--- src/rtl/pipeline_pkg.sv ---
// Shared pipeline definitions: forward-select codes, hazard FSM states and
// the width of the load-use wait counter.
package pipeline_pkg;

  typedef enum logic [1:0] {
    FWD_RF = 2'b00,
    FWD_W  = 2'b01,
    FWD_M  = 2'b10
  } fwd_sel_t;

  typedef enum logic {
    IDLE      = 1'b0,
    LOAD_WAIT = 1'b1
  } hz_state_t;

  // Wide enough for the largest load latency (4), whose counter starts at 2
  localparam int WAIT_CNT_W = 2;

endpackage

--- src/rtl/fwd_match.sv ---
// Priority comparator for one Execute-stage source operand. The Memory stage
// holds the younger result, so it wins over Writeback. Register x0 never
// forwards because it is hard-wired to zero.
module fwd_match
  import pipeline_pkg::*;
#(
  parameter int REG_AW = 5
) (
  input  logic [REG_AW-1:0] i_rs,
  input  logic [REG_AW-1:0] i_rd_m,
  input  logic              i_regwrite_m,
  input  logic [REG_AW-1:0] i_rd_w,
  input  logic              i_regwrite_w,
  output fwd_sel_t          o_sel
);

  // Pick the youngest in-flight producer of this source register
  always_comb begin
    o_sel = FWD_RF;
    if (i_regwrite_w && (i_rd_w != '0) && (i_rd_w == i_rs)) begin
      o_sel = FWD_W;
    end
    if (i_regwrite_m && (i_rd_m != '0) && (i_rd_m == i_rs)) begin
      o_sel = FWD_M;
    end
  end

endmodule

--- src/rtl/hazard_ctrl.sv ---
// Pipeline hazard unit: operand forwarding selects, load-use stall sequencing
// for multi-cycle data-memory reads, branch flushes and saturating
// stall/flush performance counters.
module hazard_ctrl
  import pipeline_pkg::*;
#(
  parameter int REG_AW   = 5,
  parameter int NUM_SRC  = 2,
  parameter int LOAD_LAT = 1,
  parameter int CNT_W    = 16
) (
  input  logic                      clk,
  input  logic                      rst_n,
  input  logic [NUM_SRC*REG_AW-1:0] rs_d,
  input  logic [NUM_SRC*REG_AW-1:0] rs_e,
  input  logic [REG_AW-1:0]         rd_e,
  input  logic [REG_AW-1:0]         rd_m,
  input  logic [REG_AW-1:0]         rd_w,
  input  logic                      regwrite_m,
  input  logic                      regwrite_w,
  input  logic                      load_e,
  input  logic                      pcsrc_e,
  input  logic                      clr_cnt,
  output logic [NUM_SRC*2-1:0]      fwd_e,
  output logic                      stall_f,
  output logic                      stall_d,
  output logic                      flush_d,
  output logic                      flush_e,
  output logic                      busy,
  output logic [CNT_W-1:0]          stall_cnt,
  output logic [CNT_W-1:0]          flush_cnt
);

  // The hit cycle itself is the first stall cycle, so the counter covers
  // the remaining LOAD_LAT-1 cycles and exits when it reads zero.
  localparam logic [WAIT_CNT_W-1:0] WAIT_INIT =
    WAIT_CNT_W'((LOAD_LAT > 1) ? (LOAD_LAT - 2) : 0);
  localparam logic [WAIT_CNT_W-1:0] WAIT_ONE = WAIT_CNT_W'(1);
  localparam logic [CNT_W-1:0]      CNT_ONE  = CNT_W'(1);

  hz_state_t             r_state;
  hz_state_t             w_state_nxt;
  logic [WAIT_CNT_W-1:0] r_wait;
  logic [WAIT_CNT_W-1:0] w_wait_nxt;
  logic [CNT_W-1:0]      r_stall_cnt;
  logic [CNT_W-1:0]      r_flush_cnt;
  logic                  w_rs_hit;
  logic                  w_lu_hit;
  logic                  w_stall;
  fwd_sel_t              w_sel [NUM_SRC];

  for (genvar gi = 0; gi < NUM_SRC; gi++) begin : g_fwd
    fwd_match #(
      .REG_AW(REG_AW)
    ) u_fwd_match (
      .i_rs        (rs_e[gi*REG_AW +: REG_AW]),
      .i_rd_m      (rd_m),
      .i_regwrite_m(regwrite_m),
      .i_rd_w      (rd_w),
      .i_regwrite_w(regwrite_w),
      .o_sel       (w_sel[gi])
    );
    assign fwd_e[gi*2 +: 2] = w_sel[gi];
  end

  // Load-use detection; only looked at from IDLE and never under a redirect
  always_comb begin
    w_rs_hit = 1'b0;
    for (int i = 0; i < NUM_SRC; i++) begin
      if (rs_d[i*REG_AW +: REG_AW] == rd_e) begin
        w_rs_hit = 1'b1;
      end
    end
    w_lu_hit = load_e && (rd_e != '0) && w_rs_hit && !pcsrc_e && (r_state == IDLE);
  end

  // Stall/flush outputs straight from inputs and current state
  always_comb begin
    w_stall = !pcsrc_e && ((r_state == LOAD_WAIT) || w_lu_hit);
    stall_f = w_stall;
    stall_d = w_stall;
    flush_d = pcsrc_e;
    flush_e = w_stall || pcsrc_e;
    busy    = (r_state == LOAD_WAIT);
  end

  // Next-state logic; a taken branch always aborts any pending wait
  always_comb begin
    w_state_nxt = r_state;
    w_wait_nxt  = r_wait;
    case (r_state)
      IDLE: begin
        if (w_lu_hit && (LOAD_LAT > 1)) begin
          w_state_nxt = LOAD_WAIT;
          w_wait_nxt  = WAIT_INIT;
        end
      end
      LOAD_WAIT: begin
        if (r_wait == '0) begin
          w_state_nxt = IDLE;
        end else begin
          w_wait_nxt = r_wait - WAIT_ONE;
        end
      end
      default: begin
        w_state_nxt = IDLE;
        w_wait_nxt  = '0;
      end
    endcase
    if (pcsrc_e) begin
      w_state_nxt = IDLE;
      w_wait_nxt  = '0;
    end
  end

  // State and wait counter registers
  always_ff @(posedge clk or negedge rst_n) begin
    if (!rst_n) begin
      r_state <= IDLE;
      r_wait  <= '0;
    end else begin
      r_state <= w_state_nxt;
      r_wait  <= w_wait_nxt;
    end
  end

  // Saturating performance counters; clear wins over increment
  always_ff @(posedge clk or negedge rst_n) begin
    if (!rst_n) begin
      r_stall_cnt <= '0;
      r_flush_cnt <= '0;
    end else if (clr_cnt) begin
      r_stall_cnt <= '0;
      r_flush_cnt <= '0;
    end else begin
      if (w_stall && (r_stall_cnt != '1)) begin
        r_stall_cnt <= r_stall_cnt + CNT_ONE;
      end
      if (pcsrc_e && (r_flush_cnt != '1)) begin
        r_flush_cnt <= r_flush_cnt + CNT_ONE;
      end
    end
  end

  assign stall_cnt = r_stall_cnt;
  assign flush_cnt = r_flush_cnt;

endmodule

--- config.mk ---
export PLATFORM = ihp-sg13g2
export DESIGN_NAME = hazard_ctrl
export DESIGN_NICKNAME = d
export VERILOG_FILES = /design/src/rtl/pipeline_pkg.sv /design/src/rtl/fwd_match.sv /design/src/rtl/hazard_ctrl.sv
export SDC_FILE = /design/constraint.sdc
export NUM_CORES = 1
export LEC_CHECK = 0
export BUFFER_PORTS_ARGS = -buffer_cell sg13g2_buf_2
export CAP_MARGIN = 20
export CORE_ASPECT_RATIO = 1.2
export CORE_MARGIN = 22
export CORE_UTILIZATION = 55
export CTS_BUF_LIST = sg13g2_buf_4
export DETAILED_ROUTE_END_ITERATION = 7
export PLACE_DENSITY = 0.86
export SLEW_MARGIN = 20
export SYNTH_ARGS = -nofsm -noshare
export SYNTH_HDL_FRONTEND = slang
export SYNTH_SLANG_ARGS = --single-unit
--- constraint.sdc ---
create_clock -name clk -period 3.61 [get_ports clk]
set_input_delay 0.9025 -clock clk [delete_from_list [all_inputs] [get_ports clk]]
set_output_delay 0.9025 -clock clk [all_outputs]
set_load 0.02 [all_outputs]
--- ihp-sg13g2_excerpts/config.mk ---
# Excerpt of ihp-sg13g2/config.mk
# A value set with ?= is a default, which the design's own settings replace.
export DONT_USE_CELLS += \
sg13g2_lgcp_1 \
sg13g2_sighold \
sg13g2_slgcp_1 \
sg13g2_dfrbp_2
export IO_PLACER_V ?= Metal2
export IO_PLACER_H ?= Metal3
export MIN_ROUTING_LAYER    ?= Metal2
export MAX_ROUTING_LAYER    ?= Metal5
--- ihp-sg13g2_excerpts/tech.lef ---
# Excerpt of ihp-sg13g2/lef/sg13g2_tech.lef
LAYER Metal2
  TYPE ROUTING ;
  DIRECTION VERTICAL ;
  PITCH 0.48 ;
  WIDTH 0.20 ;
END Metal2
LAYER Metal3
  TYPE ROUTING ;
  DIRECTION HORIZONTAL ;
  PITCH 0.42 ;
  WIDTH 0.20 ;
END Metal3
LAYER Metal4
  TYPE ROUTING ;
  DIRECTION VERTICAL ;
  PITCH 0.48 ;
  WIDTH 0.20 ;
END Metal4
LAYER Metal5
  TYPE ROUTING ;
  DIRECTION HORIZONTAL ;
  PITCH 0.42 ;
  WIDTH 0.20 ;
END Metal5
# Excerpt of ihp-sg13g2/lef/sg13g2_stdcell.lef
SITE CoreSite
  CLASS CORE ;
  SIZE 0.48 BY 3.78 ;
END CoreSite
--- ihp-sg13g2_excerpts/setRC.tcl ---
# Excerpt of ihp-sg13g2/setRC.tcl
# kohm/um and pF/um, for estimates until the routed wires are extracted.
set_layer_rc -layer Metal2 -resistance 2.53519E-03 -capacitance 1.69121E-04
set_layer_rc -layer Metal3 -resistance 1.54329E-03 -capacitance 1.82832E-04
set_layer_rc -layer Metal4 -resistance 6.31424E-04 -capacitance 1.66454E-04
set_layer_rc -layer Metal5 -resistance 6.84051E-04 -capacitance 8.57431E-05
set_wire_rc -signal -resistance 2.07259E-03 -capacitance 1.73072E-04
set_wire_rc -clock -resistance 2.48603E-03 -capacitance 1.44812E-04
--- ihp-sg13g2_excerpts/cells.lib ---
/* Excerpt of the cell library that the flow read, with its values unchanged. It holds, for a
   selection of cell families, the type with the most total area after synthesis of run 1. Some
   cells of the worst setup path after layout of run 1 are included. Some of that path's arcs have
   their delay table, with only the index points near the path's slews and loads. Where several
   tables fit an arc's edges, the slowest sets its delay; tables that set no delay on this path are
   left out. Further tables are examples, with their first few index points only. Other cells,
   attributes and tables are omitted. */
/* ihp-sg13g2/lib/sg13g2_stdcell_typ_1p20V_25C.lib */
library (sg13g2_stdcell_typ_1p20V_25C) {
  delay_model : table_lookup;
  capacitive_load_unit (1,pf);
  leakage_power_unit : "1pW";
  time_unit : "1ns";
  voltage_unit : "1V";
  nom_temperature : 25;
  nom_voltage : 1.2;
  operating_conditions (sg13g2_stdcell_typ_1p20V_25C) {
    process : 1;
    temperature : 25;
    voltage : 1.2;
  }
  power_lut_template (POWER_7x7ds1) {
    variable_1 : input_transition_time;
    variable_2 : total_output_net_capacitance;
  }
  lu_table_template (TIMING_DELAY_7x7ds1) {
    variable_1 : input_net_transition;
    variable_2 : total_output_net_capacitance;
  }
  power_lut_template (passive_POWER_7x1ds1) {
    variable_1 : input_transition_time;
  }
  cell (sg13g2_a22oi_1) {
    area : 10.8486;
    pin (Y) {
      direction : "output";
      function : "!((A1*A2)+(B1*B2))";
      timing () {
        related_pin : "A1";
        timing_sense : negative_unate;
        timing_type : combinational;
        when : "(A2 * B1)";
        cell_fall (TIMING_DELAY_7x7ds1) {
          index_1 ("0.0966, 0.174");
          index_2 ("0.001, 0.0234");
          values ( \
            "0.0760862, 0.181709", \
            "0.0964667, 0.219119" \
          );
        }
      }
    }
    pin (A1) {
      direction : "input";
      capacitance : 0.00310361;
    }
    pin (A2) {
      direction : "input";
      capacitance : 0.00309569;
    }
    pin (B1) {
      direction : "input";
      capacitance : 0.00303787;
    }
    pin (B2) {
      direction : "input";
      capacitance : 0.00301539;
    }
  }
  cell (sg13g2_buf_2) {
    area : 9.072;
    pin (X) {
      direction : "output";
      function : "A";
      timing () {
        related_pin : "A";
        timing_sense : positive_unate;
        timing_type : combinational;
        cell_rise (TIMING_DELAY_7x7ds1) {
          index_1 ("0.174, 0.3294");
          index_2 ("0.001, 0.0468");
          values ( \
            "0.117733, 0.190429", \
            "0.152792, 0.229717" \
          );
        }
      }
    }
    pin (A) {
      direction : "input";
      capacitance : 0.00261926;
    }
  }
  cell (sg13g2_dfrbpq_1) {
    area : 48.9888;
    cell_leakage_power : 510.516;
    pin (Q) {
      direction : "output";
      function : "IQ";
    }
    pin (CLK) {
      direction : "input";
      capacitance : 0.00276968;
      internal_power () {
        rise_power (passive_POWER_7x1ds1) {
          index_1 ("0.0186, 0.0966, 0.174");
          values ( \
            "0.0110468, 0.0106605, 0.0106869" \
          );
        }
      }
    }
    pin (D) {
      direction : "input";
      capacitance : 0.00141962;
    }
    pin (RESET_B) {
      direction : "input";
      capacitance : 0.00508666;
    }
    ff (IQ,IQN) {
      clear : "RESET_B'";
      clocked_on : "CLK";
      next_state : "D";
    }
  }
  cell (sg13g2_nor2_1) {
    area : 7.2576;
    cell_leakage_power : 82.9235;
    pin (Y) {
      direction : "output";
      function : "!(A+B)";
    }
    pin (A) {
      direction : "input";
      capacitance : 0.00304068;
    }
    pin (B) {
      direction : "input";
      capacitance : 0.00291906;
    }
  }
  cell (sg13g2_nor3_1) {
    area : 9.072;
    pin (Y) {
      direction : "output";
      function : "!(A+B+C)";
      timing () {
        related_pin : "A";
        timing_sense : negative_unate;
        timing_type : combinational;
        cell_rise (TIMING_DELAY_7x7ds1) {
          index_1 ("0.0186, 0.0966, 0.174");
          index_2 ("0.001, 0.0234");
          values ( \
            "0.0767666, 0.275602", \
            "0.10234, 0.302984", \
            "0.117871, 0.324683" \
          );
        }
      }
    }
    pin (A) {
      direction : "input";
      capacitance : 0.00301098;
    }
    pin (B) {
      direction : "input";
      capacitance : 0.00302226;
    }
    pin (C) {
      direction : "input";
      capacitance : 0.00289876;
    }
  }
  cell (sg13g2_o21ai_1) {
    area : 9.072;
    pin (Y) {
      direction : "output";
      function : "!((A1+A2)*B1)";
      timing () {
        related_pin : "A1";
        timing_sense : negative_unate;
        timing_type : combinational;
        cell_rise (TIMING_DELAY_7x7ds1) {
          index_1 ("0.0186, 0.0966, 0.174");
          index_2 ("0.001, 0.0234, 0.039");
          values ( \
            "0.0668415, 0.223627, 0.330984", \
            "0.0953483, 0.256032, 0.363672", \
            "0.113884, 0.283765, 0.391799" \
          );
        }
      }
    }
    pin (A1) {
      direction : "input";
      capacitance : 0.00337155;
    }
    pin (A2) {
      direction : "input";
      capacitance : 0.0033406;
    }
    pin (B1) {
      direction : "input";
      capacitance : 0.00320963;
    }
  }
  cell (sg13g2_xor2_1) {
    area : 14.5152;
    cell_leakage_power : 184.817;
    pin (X) {
      direction : "output";
      function : "(A^B)";
      timing () {
        related_pin : "A";
        timing_sense : positive_unate;
        timing_type : combinational;
        when : "!B";
        cell_fall (TIMING_DELAY_7x7ds1) {
          index_1 ("0.0186, 0.0966");
          index_2 ("0.001, 0.0234");
          values ( \
            "0.0876569, 0.14919", \
            "0.116582, 0.179129" \
          );
        }
      }
      internal_power () {
        related_pin : "B";
        rise_power (POWER_7x7ds1) {
          index_1 ("0.0186, 0.0966");
          index_2 ("0.001, 0.0234, 0.039");
          values ( \
            "0.00742155, 0.00698425, 0.00675817", \
            "0.00669373, 0.00663575, 0.00648968" \
          );
        }
      }
    }
    pin (A) {
      direction : "input";
      capacitance : 0.00574527;
    }
    pin (B) {
      direction : "input";
      capacitance : 0.00513561;
    }
  }
}
# After elaboration in Yosys (flattened, before gate mapping)

Index checks and enable logic that the tools add are counted.
Widths: inputs -> output; s select.

Add/subtract/negate cells: 3
Reductions and logical operators: 24
Multiplexer cells: 16
Equality and inequality tests: 9
Shifts and indexed selects: 0
Magnitude comparators: 0
Div/mod/pow operators: 0
Bitwise logic cells: 1
$mul: 0

Operators with widths:

| cell                  | count |
|---|---|
| $mux 16               | 4 |
| $add 16x1->16 const B | 2 |
| $ne 16x16->1 const B  | 2 |
| $eq 5x5->1            | 6 |
| $reduce_bool 5->1     | 3 |
| $logic_and 1x1->1     | 13 |
| $mux 2                | 5 |
| $mux 1                | 7 |
| $reduce_bool 2->1     | 3 |
| $logic_not 2->1       | 1 |
| $logic_or 1x1->1      | 2 |
| $ne 2x2->1 const B    | 1 |
| $reduce_and 2->1      | 1 |
| $sub 2x1->2 const B   | 1 |
| $logic_not 1->1       | 1 |
| $not 1->1             | 1 |

Bits in registers: 35
Input port bits: 42
Latch bits: 0
Bits in writable memories: 0
Word-level logic and storage cells: 57
ROM bits: 0
Memories: 0

# Depth between registers and ports, before layout

Gate-level depths: netlist of run 1.

Word-level depth: 11
Mapped depth: 7
Depth with buffers taken out: 6

# Hierarchy

A second synthesis of run 1 with hierarchy kept.

Cell total of the unflattened synthesis: 258
Area total of the unflattened synthesis: 4,049.7 um^2

By module, submodules not included:

| module      | times used | area an instance (um^2) | cells each | seq. area each (um^2) |
|---|---|---|---|---|
| hazard_ctrl | 1          | 3,534.4                 | 218        | 1,714.6 |
| fwd_match   | 2          | 257.6                   | 20         | 0.0 |

# Worst setup path after synthesis of run 1

Ideal clock, no wire load.

Kind: input -> output
Start: input port rd_e[2]
End: output port stall_f
Cell stages on the path: 6
Path slack: 0.998 ns
Data arrival time: 1.709 ns
Cells stage by stage: xor2_1 nor3_1 a22oi_1 o21ai_1 buf_1 buf_1

Longest elaborated chain between the ends: 8
Elaborated cells on any way between the ends: 11
Classes of those cells: eq/ne (2); mux (2); reduce/logical (7)

RTL lines:

| item                               | RTL line          | source |
|---|---|---|
| start: declaration                 | hazard_ctrl.sv:16 | `input logic [REG_AW-1:0] rd_e,` |
| $eq 5x5->1                         | hazard_ctrl.sv:70 | `if (rs_d[i*REG_AW +: REG_AW] == rd_e) begin` |
| $mux 1 (2 in a row)                | hazard_ctrl.sv:70 |  |
| $logic_and 1x1->1 (*) (3 in a row) | hazard_ctrl.sv:74 | `w_lu_hit = load_e && (rd_e != '0) && w_rs_hit && !pcsrc_e && (r_state == IDLE);` |
| $logic_or 1x1->1 (*)               | hazard_ctrl.sv:79 | `w_stall = !pcsrc_e && ((r_state == LOAD_WAIT) \|\| w_lu_hit);` |
| $logic_and 1x1->1 (*)              | hazard_ctrl.sv:79 |  |
| end: declaration                   | hazard_ctrl.sv:25 | `output logic stall_f,` |

Every way passes the cells marked *; elsewhere a longest branch is shown, timed or not.

# Worst setup path after layout of run 1

Start: input port rd_e[2]
End: output port stall_d

Longest elaborated chain between the ends: 8
Elaborated cells on any way between the ends: 11
Classes of those cells: eq/ne (2); mux (2); reduce/logical (7)

RTL lines:

| item                               | RTL line          | source |
|---|---|---|
| $eq 5x5->1                         | hazard_ctrl.sv:70 |  |
| $mux 1 (2 in a row)                | hazard_ctrl.sv:70 |  |
| $logic_and 1x1->1 (*) (3 in a row) | hazard_ctrl.sv:74 |  |
| $logic_or 1x1->1 (*)               | hazard_ctrl.sv:79 |  |
| $logic_and 1x1->1 (*)              | hazard_ctrl.sv:79 |  |
| end: declaration                   | hazard_ctrl.sv:26 | `output logic stall_d,` |

Marks and branches as above.

# Use of the excerpt's cells after synthesis of run 1

Cells by type:

| library cell     | count | total area (um^2) |
|---|---|---|
| dfrbpq_1         | 35    | 1,714.6 |
| xor2_1           | 26    | 377.4 |
| nor2_1           | 31    | 225.0 |
| nor3_1           | 11    | 99.8 |
| o21ai_1          | 11    | 99.8 |
| a22oi_1          | 1     | 10.8 |
| other types (24) | 142   | 1,515.0 |
| total            | 257   | 4,042.4 |

# Worst setup path after layout of run 1, arc by arc

Loads are pin plus wire capacitance. Wire resistance can move a delay away from a plain table lookup.

Kind: input -> output
Input arrival: 0.9025 ns

Arc by arc:

| library cell | arc   | transitions | wire delay to the input (ns) | input transition (ns) | output load (pF) | arc delay (ns) |
|---|---|---|---|---|---|---|
| buf_2        | A->X  | fall->fall  | 0.0000                       | 0.0001                | 0.0180           | 0.0751 |
| xor2_1       | A->X  | fall->fall  | 0.0001                       | 0.0389                | 0.0043           | 0.1042 |
| nor3_1       | A->Y  | fall->rise  | 0.0000                       | 0.0473                | 0.0090           | 0.1572 |
| a22oi_1      | A1->Y | rise->fall  | 0.0001                       | 0.1468                | 0.0135           | 0.1546 |
| o21ai_1      | A1->Y | fall->rise  | 0.0001                       | 0.1169                | 0.0191           | 0.2316 |
| buf_2        | A->X  | rise->rise  | 0.0005                       | 0.2184                | 0.0249           | 0.1661 |

Data arrival time: 1.7925 ns
Required time: 2.7075 ns
Path slack: 0.9150 ns

==> results of run 1 <==
[per-layer routing]
layer / GRT usage (%) / vias up / part of all wire [%]
Metal4: 0 / 0 / 1.7
Metal3: 11.0 / 42 / 40
Metal1: - / 1117 / -
Metal5: 0 / - / 0
Metal2: 19.6 / 899 / 58
[stage by stage]
| step | power, W | hold WS, ns | cell area, um^2 | worst slack, ns |
|---|---|---|---|---|
| finish | 0.000788 | 0.291 | 4960 | 0.915 |
| global route | 0.000815 | 0.319 | 4960 | 0.803 |
| CTS | 0.000790 | 0.293 | 4960 | 0.915 |
| detailed placement | 0.000604 | 0.283 | 4800 | 0.924 |
| global placement | 0.000602 | 0.276 | 4800 | 0.970 |
| floorplan | 0.000568 | 0.263 | 4040 | 0.998 |
[flip-flops by register name, indices dropped and copies added, names as in the netlist]
register / flops
flush_cnt: 16
stall_cnt: 16
r_wait: 2
busy: 1
[report_power, final]
| part | switching, W | internal [W] |
|---|---|---|
| clock network | 0.0000942 | 0.0000954 |
| registers | 0.00000217 | 0.000526 |
| logic | 0.0000373 | 0.0000326 |
| total | 0.000134 | 0.000654 |
[cell type report]
type,instances,share of cell area [%]
multi-input combinational,202,44.3
timing repair buffer,92,16.5
clock buffer,9,2.63
clock inverter,5,0.549
inverter,13,1.43
sequential,35,34.6
[Yosys cell counts, types with 2 or more instances]
cell | number | area [um^2]
and2_1 | 5 | 45.4
a21oi_1 | 16 | 145
xor2_1 | 26 | 377
buf_1 | 6 | 43.5
nand3b_1 | 3 | 38.1
or4_1 | 6 | 87.1
nor3_1 | 11 | 99.8
o21ai_1 | 11 | 99.8
or2_1 | 3 | 27.2
xnor2_1 | 17 | 247
and4_1 | 6 | 87.1
nor4_1 | 6 | 65.3
a221oi_1 | 3 | 43.5
inv_1 | 13 | 70.8
nor2_1 | 31 | 225
dfrbpq_1 | 35 | 1710
nor3_2 | 2 | 32.7
a21o_1 | 2 | 25.4
nand4_1 | 7 | 76.2
and3_1 | 2 | 25.4
nor2b_1 | 8 | 72.6
nand3_1 | 15 | 136
nand2_1 | 10 | 72.6
nand2b_1 | 2 | 18.1
mux2_1 | 4 | 72.6
or3_1 | 3 | 38.1
[logic make-up (layout without fill, tap and decap cells)]
group | count (synthesis) | count (layout) | share of synthesized area [%]
AO/OA/AOI/OAI | 33 | 33 | 8.03
XOR/XNOR | 43 | 43 | 15.4
buffers and inverters | 20 | 119 | 3.19
flip-flops | 35 | 35 | 42.4
multiplexers | 4 | 4 | 1.80
AND/OR/NAND/NOR | 122 | 122 | 29.1
[critical path, delay by kind of cell]
family / cells / cell delay [ns]
AOI/OAI and AO/OA: 2 / 0.38
xor gates and xnor gates: 1 / 0.10
and+or+nand+nor: 1 / 0.16
buffers and inverters: 2 / 0.25
[worst paths after layout]
path	startpoint	endpoint	slack (ns)
max	rd_e[2]	stall_d	0.91
min	r_wait[1]$_DFFE_PN0P_	r_wait[1]$_DFFE_PN0P_	0.29
max reg2reg	stall_cnt[7]$_DFFE_PN0P_	stall_cnt[5]$_DFFE_PN0P_	2.14
min reg2reg	r_wait[1]$_DFFE_PN0P_	r_wait[1]$_DFFE_PN0P_	0.29
max in group asynchronous	rst_n	busy$_DFF_PN0_	2.13
min in group asynchronous	rst_n	flush_cnt[15]$_DFFE_PN0P_	0.92
==> qor.csv, run 1 <==
stage,metric,value,unit
drt,DRT antenna net count,0,
floorplan,Die ar.,16900,um^2
synthesis,Synth Net Count,299,
grt,largest net degree at the start of global routing,9,
timing,RSZ-0062 raised after global routing,no,
cells_and_area,post-layout net count,395,
worst_hold_path,worst min-delay path category,reg2reg,
cts,H-Tree Depth,3,
drt,TritonRoute pass-1 iters,4,
cells_and_area,# diodes,0,
place,dpl hpwl,7480,um
grt,initial antenna violation count,0,
place,GPL Wtd Cong,0.506,
timing,setup TNS,0,ns
place,Cells after DPL,342,
timing,Max-slew headroom,85.6,%
power_and_ir_drop,ratio of total power to cell area,159,nW/um^2
cts,CTS Buffer Depth,2,
synthesis,synth warn,1,
worst_setup_path,CP Cell Sequence,"buf_2, xor2_1, nor3_1, a22oi_1, o21ai_1, buf_2",
worst_setup_path,Worst setup EP type,output port,
timing,Fin Clk Skew,0.00641,ns
synthesis,sequential share of the synthesized area,42.4,%
grt,vias in the first global route,2133,
synthesis,Mapped Cells,257,
cells_and_area,P&R area growth vs syn,22.7,%
cells_and_area,fraction of layout cells with a size suffix above 1,26.7,%
cts,Setup Buffers After CTS,0,
cts,CTS root buf,buf_4,
floorplan,Die Ht,138,um
worst_setup_path,Worst EP arrival,1.79,ns
synthesis,"Avg Cell Area, Syn",15.7,um^2
drt,Metal2 WL,5210,um
drt,Vias,2058,
grt,Congestion Overflow GR,0,
power_and_ir_drop,Max IR drop VDD,2.31,mV
worst_setup_path,Worst R2R Path Depth,6,
cells_and_area,"commonest non-fill, non-tap cell in the layout",buf_2,
worst_setup_path,startpoint types,input port,
worst_hold_path,Hold Path Depth,2,
timing,max-fanout violation count,0,
floorplan,n_taps,0,
drt,drt drc,0,
cells_and_area,Multi-input gate area,2200,um^2
timing,max-slew violations,0,
cells_and_area,filler cell count,369,
synthesis,"Top FF cell, synth",dfrbpq_1,
cells_and_area,final std cells w/o fill,356,
timing,final hold vios,0,
worst_setup_path,CP required,2.71,ns
cts,CTS Hold Buffers Added,0,
floorplan,IO Pins,83,
status,status,"finished, final reports clean",
job,number of max-cap violations,0,
floorplan,FP Rows,24,
timing,Worst-Margin Slew,0.362,ns
place,port bufs,82,
worst_setup_path,highest cell delay on the worst timing path,0.23,ns
drt,Total Wirelength,8950,um
cells_and_area,Finished Core Util,70.3,%
cts,Post-CTS Resized,0,
synthesis,synth unique cells,30,
floorplan,Starting Density,57.3,%
drt,routed length on Metal3,3580,um
synthesis,Seq cells post-synth,35,
cts,Worst-path clk slew,0.04,ns
drt,DR WL/cell,25.1,um
worst_setup_path,"most used cell, CP",buf_2,
drt,initial drt markers,118,
timing,Tcrit/Tclk final,74.7,%
grt,first-pass GRT wire length,13900,um
timing,Fmax,371,MHz
cts,clock buffer count from CTS,9,
worst_setup_path,critical path's slowest cell,o21ai_1,
timing,Final Critical Period,2.70,ns
power_and_ir_drop,leak pwr,151,nW
floorplan,Chip Width,122,um
floorplan,Core Footprint,7050,um^2
cells_and_area,most frequent cells in the layout,"buf_2, dfrbpq_1, nor2_1, xor2_1, inv_1",
cts,Clock Latency Late Sink,0.22,ns
worst_setup_path,WS Path Type,in2out,
cells_and_area,Reg area,1710,um^2
drt,vias per cell,5.78,
timing,setup violators final,0,
drt,routed wl Metal4,151,um
cts,CTS tree,done,
worst_setup_path,crit-path max FO,3,
synthesis,cell area after synthesis,4040,um^2
cts,# clock sinks,35,
grt,GRT Overall Usage,7.45,%
(Power assumes the default switching activity.)
==> run 2, diff against run 1 <==
Settings changed: CORE_UTILIZATION 55 to 53, PLACE_DENSITY 0.86 to 0.83.
Clock period 3.61 ns to 2.65 ns, I/O delays scaled along.
==> run 2 against run 1 <==
Against the previous run:
- total power rose by 36%
- die area rose by 2.5%
- combinational power rose by 36%
- clock skew rose by 0.0026 ns
- highest routed layer unchanged
==> qor.csv, run 2 (same netlist as run 1, synthesis figures left out) <==
stage,metric,value,unit,change
status,status,"finished, final reports clean",,
timing,max-slew violations,0,,unchanged
worst_hold_path,Hold Path Depth,2,,unchanged
cts,CTS tree,done,,
floorplan,Chip Width,124,um,+1.2%
drt,DRT antenna net count,0,,unchanged
power_and_ir_drop,leak pwr,182,nW,+20%
worst_setup_path,CP Cell Sequence,"buf_2, xor2_1, nor3_1, a22oi_1, o21ai_1, buf_2",,
place,dpl hpwl,7230,um,-3.3%
timing,setup TNS,0,ns,unchanged
cts,CTS Buffer Depth,2,,unchanged
cells_and_area,most frequent cells in the layout,"buf_2, dfrbpq_1, nor2_1, xor2_1, inv_1",,
worst_setup_path,startpoint types,input port,,
timing,max-fanout violation count,0,,unchanged
worst_setup_path,Worst R2R Path Depth,6,,unchanged
worst_setup_path,WS Path Type,in2out,,
cells_and_area,Multi-input gate area,2200,um^2,unchanged
drt,DR WL/cell,24.4,um,-2.9%
cells_and_area,filler cell count,383,,+3.8%
cts,Post-CTS Resized,0,,unchanged
floorplan,Starting Density,54.0,%,-3.3 points
grt,vias in the first global route,2075,,-2.7%
cts,clock buffer count from CTS,9,,unchanged
worst_hold_path,Worst Hold Path EP,r_wait[1]$_DFFE_PN0P_,,
floorplan,Die Ht,140,um,+1.3%
worst_setup_path,Worst R2R End,stall_cnt[5]$_DFFE_PN0P_,,
grt,Congestion Overflow GR,0,,unchanged
timing,setup violators final,0,,unchanged
cells_and_area,# diodes,0,,unchanged
cells_and_area,"Design Area, Final",4970,um^2,+0.15%
place,DP Area,4810,um^2,+0.15%
worst_setup_path,CP required,1.99,ns,-0.72 ns
floorplan,n_taps,0,,unchanged
cts,H-Tree Depth,3,,unchanged
grt,first-pass GRT wire length,13600,um,-2.2%
floorplan,Die ar.,17300,um^2,+2.5%
timing,Worst-Margin Slew,0.370,ns,+0.00801 ns
power_and_ir_drop,Max IR drop VDD,3.82,mV,+66%
timing,Tcrit/Tclk final,81.4,%,
drt,routed length on Metal3,3670,um,+2.5%
worst_setup_path,crit-path max FO,3,,unchanged
drt,vias per cell,5.85,,+1.2%
timing,Fmax,464,MHz,
grt,largest net degree at the start of global routing,9,,unchanged
cts,# clock sinks,35,,unchanged
drt,initial drt markers,118,,unchanged
drt,drt drc,0,,unchanged
worst_setup_path,highest cell delay on the worst timing path,0.19,ns,-0.04 ns
cts,CTS Hold Buffers Added,0,,unchanged
worst_setup_path,Worst Path Buf+Inv,2,,unchanged
floorplan,Core Footprint,7480,um^2,+6.1%
timing,Final Critical Period,2.16,ns,
timing,RSZ-0062 raised after global routing,no,,
cts,CTS root buf,buf_4,,
timing,Max-slew headroom,85.2,%,-0.32 points
cts,Clock Latency Late Sink,0.23,ns,about the same
cts,Setup Buffers After CTS,0,,unchanged
place,GPL Wtd Cong,0.588,,+16%
drt,TritonRoute pass-1 iters,4,,unchanged
drt,Vias,2088,,+1.5%
floorplan,IO Pins,83,,unchanged
job,number of max-cap violations,0,,unchanged
grt,GRT Overall Usage,7.11,%,-0.33 points
power_and_ir_drop,overall power,0.00107,W,+36%
worst_setup_path,"most used cell, CP",buf_2,,
drt,Total Wirelength,8720,um,-2.6%
worst_setup_path,Worst setup EP type,output port,,
cells_and_area,"commonest non-fill, non-tap cell in the layout",buf_2,,
worst_setup_path,Worst EP arrival,1.49,ns,-0.30 ns
worst_setup_path,R2R Setup Slk,1.19,ns,-0.95 ns
cells_and_area,post-layout net count,396,,+0.25%
cells_and_area,Reg area,1710,um^2,unchanged
worst_hold_path,worst min-delay path category,reg2reg,,
drt,routed wl Metal4,152,um,+0.66%
cells_and_area,P&R area growth vs syn,22.8,%,
timing,Fin Clk Skew,0.00906,ns,+0.00265 ns
worst_setup_path,critical path's slowest cell,o21ai_1,,
power_and_ir_drop,ratio of total power to cell area,215,nW/um^2,+36%
grt,initial antenna violation count,0,,unchanged
timing,final hold slack,0.289,ns,-0.00230 ns
place,port bufs,82,,unchanged
cells_and_area,fraction of layout cells with a size suffix above 1,26.6,%,-0.075 points
cts,Worst-path clk slew,0.04,ns,about the same
worst_setup_path,Worst path top cell family by delay,compound AO/OA/AOI/OAI gates,,
floorplan,FP Rows,25,,+4.2%
worst_hold_path,hold_sp,r_wait[1]$_DFFE_PN0P_,,
worst_setup_path,RR Startpoint,stall_cnt[7]$_DFFE_PN0P_,,
drt,Metal2 WL,4890,um,-6.2%
timing,final hold vios,0,,unchanged
==> run 2: changes by cell type in the layout (fill, tap and decap cells not counted) <==
cell / previous run / this run
buf_1: 10 / 11
==> run 2: layer usage <==
layer / vias up / GRT usage (%) / part of all wire (%)
Metal5: - / 0 / 0
Metal4: 0 / 0 / 1.7
Metal3: 30 / 10.3 / 42
Metal2: 936 / 19.4 / 56
Metal1: 1122 / - / -
==> run 2: stage by stage <==
step	utilization, %	setup WS [ns]	std cells
2_1_floorplan	-	0.518	257
3_3_place_gp	64.2	0.546	343
5_1_grt	66.4	0.423	357
4_1_cts	66.4	0.512	357
3_5_place_dp	64.2	0.515	343
6_report	66.4	0.494	357
==> run 2: power by group <==
group          internal, W  switching [W]  total [W]
clock network     0.000130       0.000125   0.000255
registers         0.000717     0.00000291   0.000720
logic            0.0000447      0.0000504  0.0000951
total             0.000891       0.000179    0.00107
==> run 2: worst reg2reg max path, stage by stage (launching register included) <==
cell and delay [ns]:
dfrbpq_1 0.25, nand4_1 0.19, nor4_1 0.32, a221oi_1 0.21, nor2b_1 0.16, a21o_1 0.15, a21oi_1 0.07
==> run 2: how the worst max path moves through the flow <==
| stage | start | end | slack (ns) | depth (start not counted) |
|---|---|---|---|---|
| floorplan | rd_e[2] | stall_f | 0.52 | 6 |
| global placement | rd_e[0] | stall_d | 0.55 | 6 |
| detailed placement | rd_e[0] | stall_f | 0.51 | 6 |
| CTS | rd_e[0] | stall_f | 0.51 | 6 |
| global route | rd_e[2] | stall_f | 0.42 | 6 |
| finish | rd_e[2] | stall_d | 0.49 | 6 |
==> run 2: layout make-up <==
| type | instances | share of cell area (%) |
|---|---|---|
| timing repair buffer | 93 | 16.6 |
| inverter | 13 | 1.42 |
| sequential | 35 | 34.5 |
| clock inverter | 5 | 0.548 |
| clock buffer | 9 | 2.63 |
| multi-input combinational | 202 | 44.3 |
==> run 3, diff against run 2 <==
Clock period 2.65 ns to 2.1 ns, I/O delays scaled along.
==> run 3 against run 2 <==
Against the previous run:
- utilization hardly changed
- clock skew fell by 0.0033 ns
- first-iteration DRC count fell by 8.5%
- global-route usage up 0.094 points
- critical path depth unchanged
- register-to-register slack lost 0.58 ns
- total power is 26% higher
- worst setup slack worse by 0.28 ns
- hold slack better by 0.0099 ns
- clock power is 27% higher
- via count increased by 1.4%
- largest power group unchanged
- highest routed layer unchanged
==> qor.csv, run 3 (same netlist as run 1, synthesis figures left out) <==
stage,metric,value,unit,change
worst_setup_path,WS Path Type,in2out,,
timing,RSZ-0062 raised after global routing,no,,
cts,Worst-path clk slew,0.04,ns,about the same
worst_setup_path,Worst R2R Path Depth,6,,unchanged
drt,TritonRoute pass-1 iters,4,,unchanged
cells_and_area,most frequent cells in the layout,"buf_2, dfrbpq_1, nor2_1, xor2_1, inv_1",,
power_and_ir_drop,leak pwr,182,nW,about the same
floorplan,IO Pins,83,,unchanged
power_and_ir_drop,overall power,0.00135,W,+26%
floorplan,Die Ht,140,um,unchanged
drt,DR WL/cell,25.0,um,+2.4%
timing,Fin Clk Skew,0.00571,ns,-0.00335 ns
timing,Final Critical Period,1.89,ns,
job,number of max-cap violations,0,,unchanged
cells_and_area,"Design Area, Final",4970,um^2,about the same
floorplan,Starting Density,54.0,%,unchanged
worst_hold_path,Hold Path Depth,2,,unchanged
cells_and_area,post-layout net count,396,,unchanged
power_and_ir_drop,ratio of total power to cell area,272,nW/um^2,+26%
floorplan,FP Rows,25,,unchanged
worst_hold_path,worst min-delay path category,reg2reg,,
grt,GRT Overall Usage,7.21,%,+0.094 points
worst_setup_path,Worst EP arrival,1.37,ns,-0.12 ns
grt,largest net degree at the start of global routing,9,,unchanged
cts,CTS Hold Buffers Added,0,,unchanged
drt,drt drc,0,,unchanged
floorplan,Core Footprint,7480,um^2,unchanged
drt,DRT antenna net count,0,,unchanged
place,DP Area,4810,um^2,about the same
cells_and_area,final std cells w/o fill,357,,unchanged
timing,final hold slack,0.299,ns,+0.00989 ns
drt,vias per cell,5.93,,+1.4%
worst_setup_path,crit-path max FO,4,,+1
cts,H-Tree Depth,3,,unchanged
cts,clock buffer count from CTS,9,,unchanged
place,GPL Wtd Cong,0.598,,+1.7%
cells_and_area,P&R area growth vs syn,22.9,%,about the same
floorplan,Chip Width,124,um,unchanged
grt,initial antenna violation count,0,,unchanged
place,port bufs,82,,unchanged
cts,CTS Buffer Depth,2,,unchanged
place,Cells after DPL,343,,unchanged
drt,Vias,2117,,+1.4%
grt,GR Util Metal2,19.5,%,+0.11 points
timing,Tcrit/Tclk final,90.0,%,
grt,first-pass GRT wire length,13800,um,+2.0%
timing,setup TNS,0,ns,unchanged
timing,Worst-Margin Slew,0.362,ns,-0.00843 ns
cts,CTS tree,done,,
timing,setup violators final,0,,unchanged
drt,initial drt markers,108,,-8.5%
cts,Clock Latency Late Sink,0.22,ns,about the same
floorplan,n_taps,0,,unchanged
cells_and_area,fraction of layout cells with a size suffix above 1,26.9,%,+0.28 points
timing,max-slew violations,0,,unchanged
timing,Fmax,529,MHz,
grt,Metal4 Use GR,0,%,unchanged
power_and_ir_drop,Max IR drop VDD,2.54,mV,-33%
cts,# clock sinks,35,,unchanged
timing,Max-slew headroom,85.6,%,+0.34 points
grt,vias in the first global route,2104,,+1.4%
grt,grt Metal3 use,10.5,%,+0.24 points
worst_setup_path,CP required,1.57,ns,-0.42 ns
grt,busiest grt layer,Metal2,,
cts,CTS root buf,buf_4,,
grt,Congestion Overflow GR,0,,unchanged
drt,Total Wirelength,8920,um,+2.4%
cells_and_area,filler cell count,390,,+1.8%
timing,final hold vios,0,,unchanged
cts,Setup Buffers After CTS,0,,unchanged
cts,Post-CTS Resized,0,,unchanged
floorplan,Die ar.,17300,um^2,unchanged
timing,max-fanout violation count,0,,unchanged
cells_and_area,"commonest non-fill, non-tap cell in the layout",buf_2,,
cells_and_area,# diodes,0,,unchanged
status,status,"finished, final reports clean",,
place,dpl hpwl,7400,um,+2.3%
worst_setup_path,startpoint types,input port,,
worst_setup_path,Worst setup EP type,output port,,
run 3: cell types whose count changed in the layout (fill, tap and decap cells not counted):
| cell | delta |
|---|---|
| buf_1 | -1 |
| buf_2 | +1 |
run 3: final cells by class:
cell class	count	area, um^2	area share, %
Timing Repair Buffer	93	826	16.6
Clock inverter	5	27.2	0.548
Sequential cell	35	1710	34.5
Multi-Input combinational cell	202	2200	44.3
Clock buffer	9	131	2.63
Inverter	13	70.8	1.42
run 3: worst max-delay path, cell delays in order:
cell and delay, ns:
buf_2 0.08, or4_1 0.21, o21ai_1 0.20, or2_1 0.13
o21ai_1 0.09, buf_2 0.13
run 3: path summary, 6_finish.rpt:
kind / from / end / slack (ns)
setup / recovery: rd_e[0] / stall_f / 0.21
hold / removal: r_wait[1]$_DFFE_PN0P_ / r_wait[1]$_DFFE_PN0P_ / 0.30
setup reg to reg: stall_cnt[0]$_DFFE_PN0P_ / stall_cnt[10]$_DFFE_PN0P_ / 0.61
hold reg to reg: r_wait[1]$_DFFE_PN0P_ / r_wait[1]$_DFFE_PN0P_ / 0.30
max in group asynchronous: rst_n / stall_cnt[4]$_DFFE_PN0P_ / 1.07
min in group asynchronous: rst_n / stall_cnt[10]$_DFFE_PN0P_ / 0.56
run 3: metal layers:
metal	vias to the layer above	routed length (um)
Metal1	1125	-
Metal2	937	4760
Metal3	55	3830
Metal4	0	335
Metal5	-	0
run 3: through the flow:
step	utilization, %	setup slack [ns]
floorplan	-	0.243
global placement	64.3	0.272
detailed placement	64.3	0.219
CTS	66.4	0.212
global route	66.4	0.153
finish	66.4	0.209
run 3: report_power, final:
part	internal, W	switching (W)
Combinational	0.0000566	0.0000649
Clock	0.000164	0.000159
Sequential	0.000904	0.00000382
Total	0.00113	0.000227
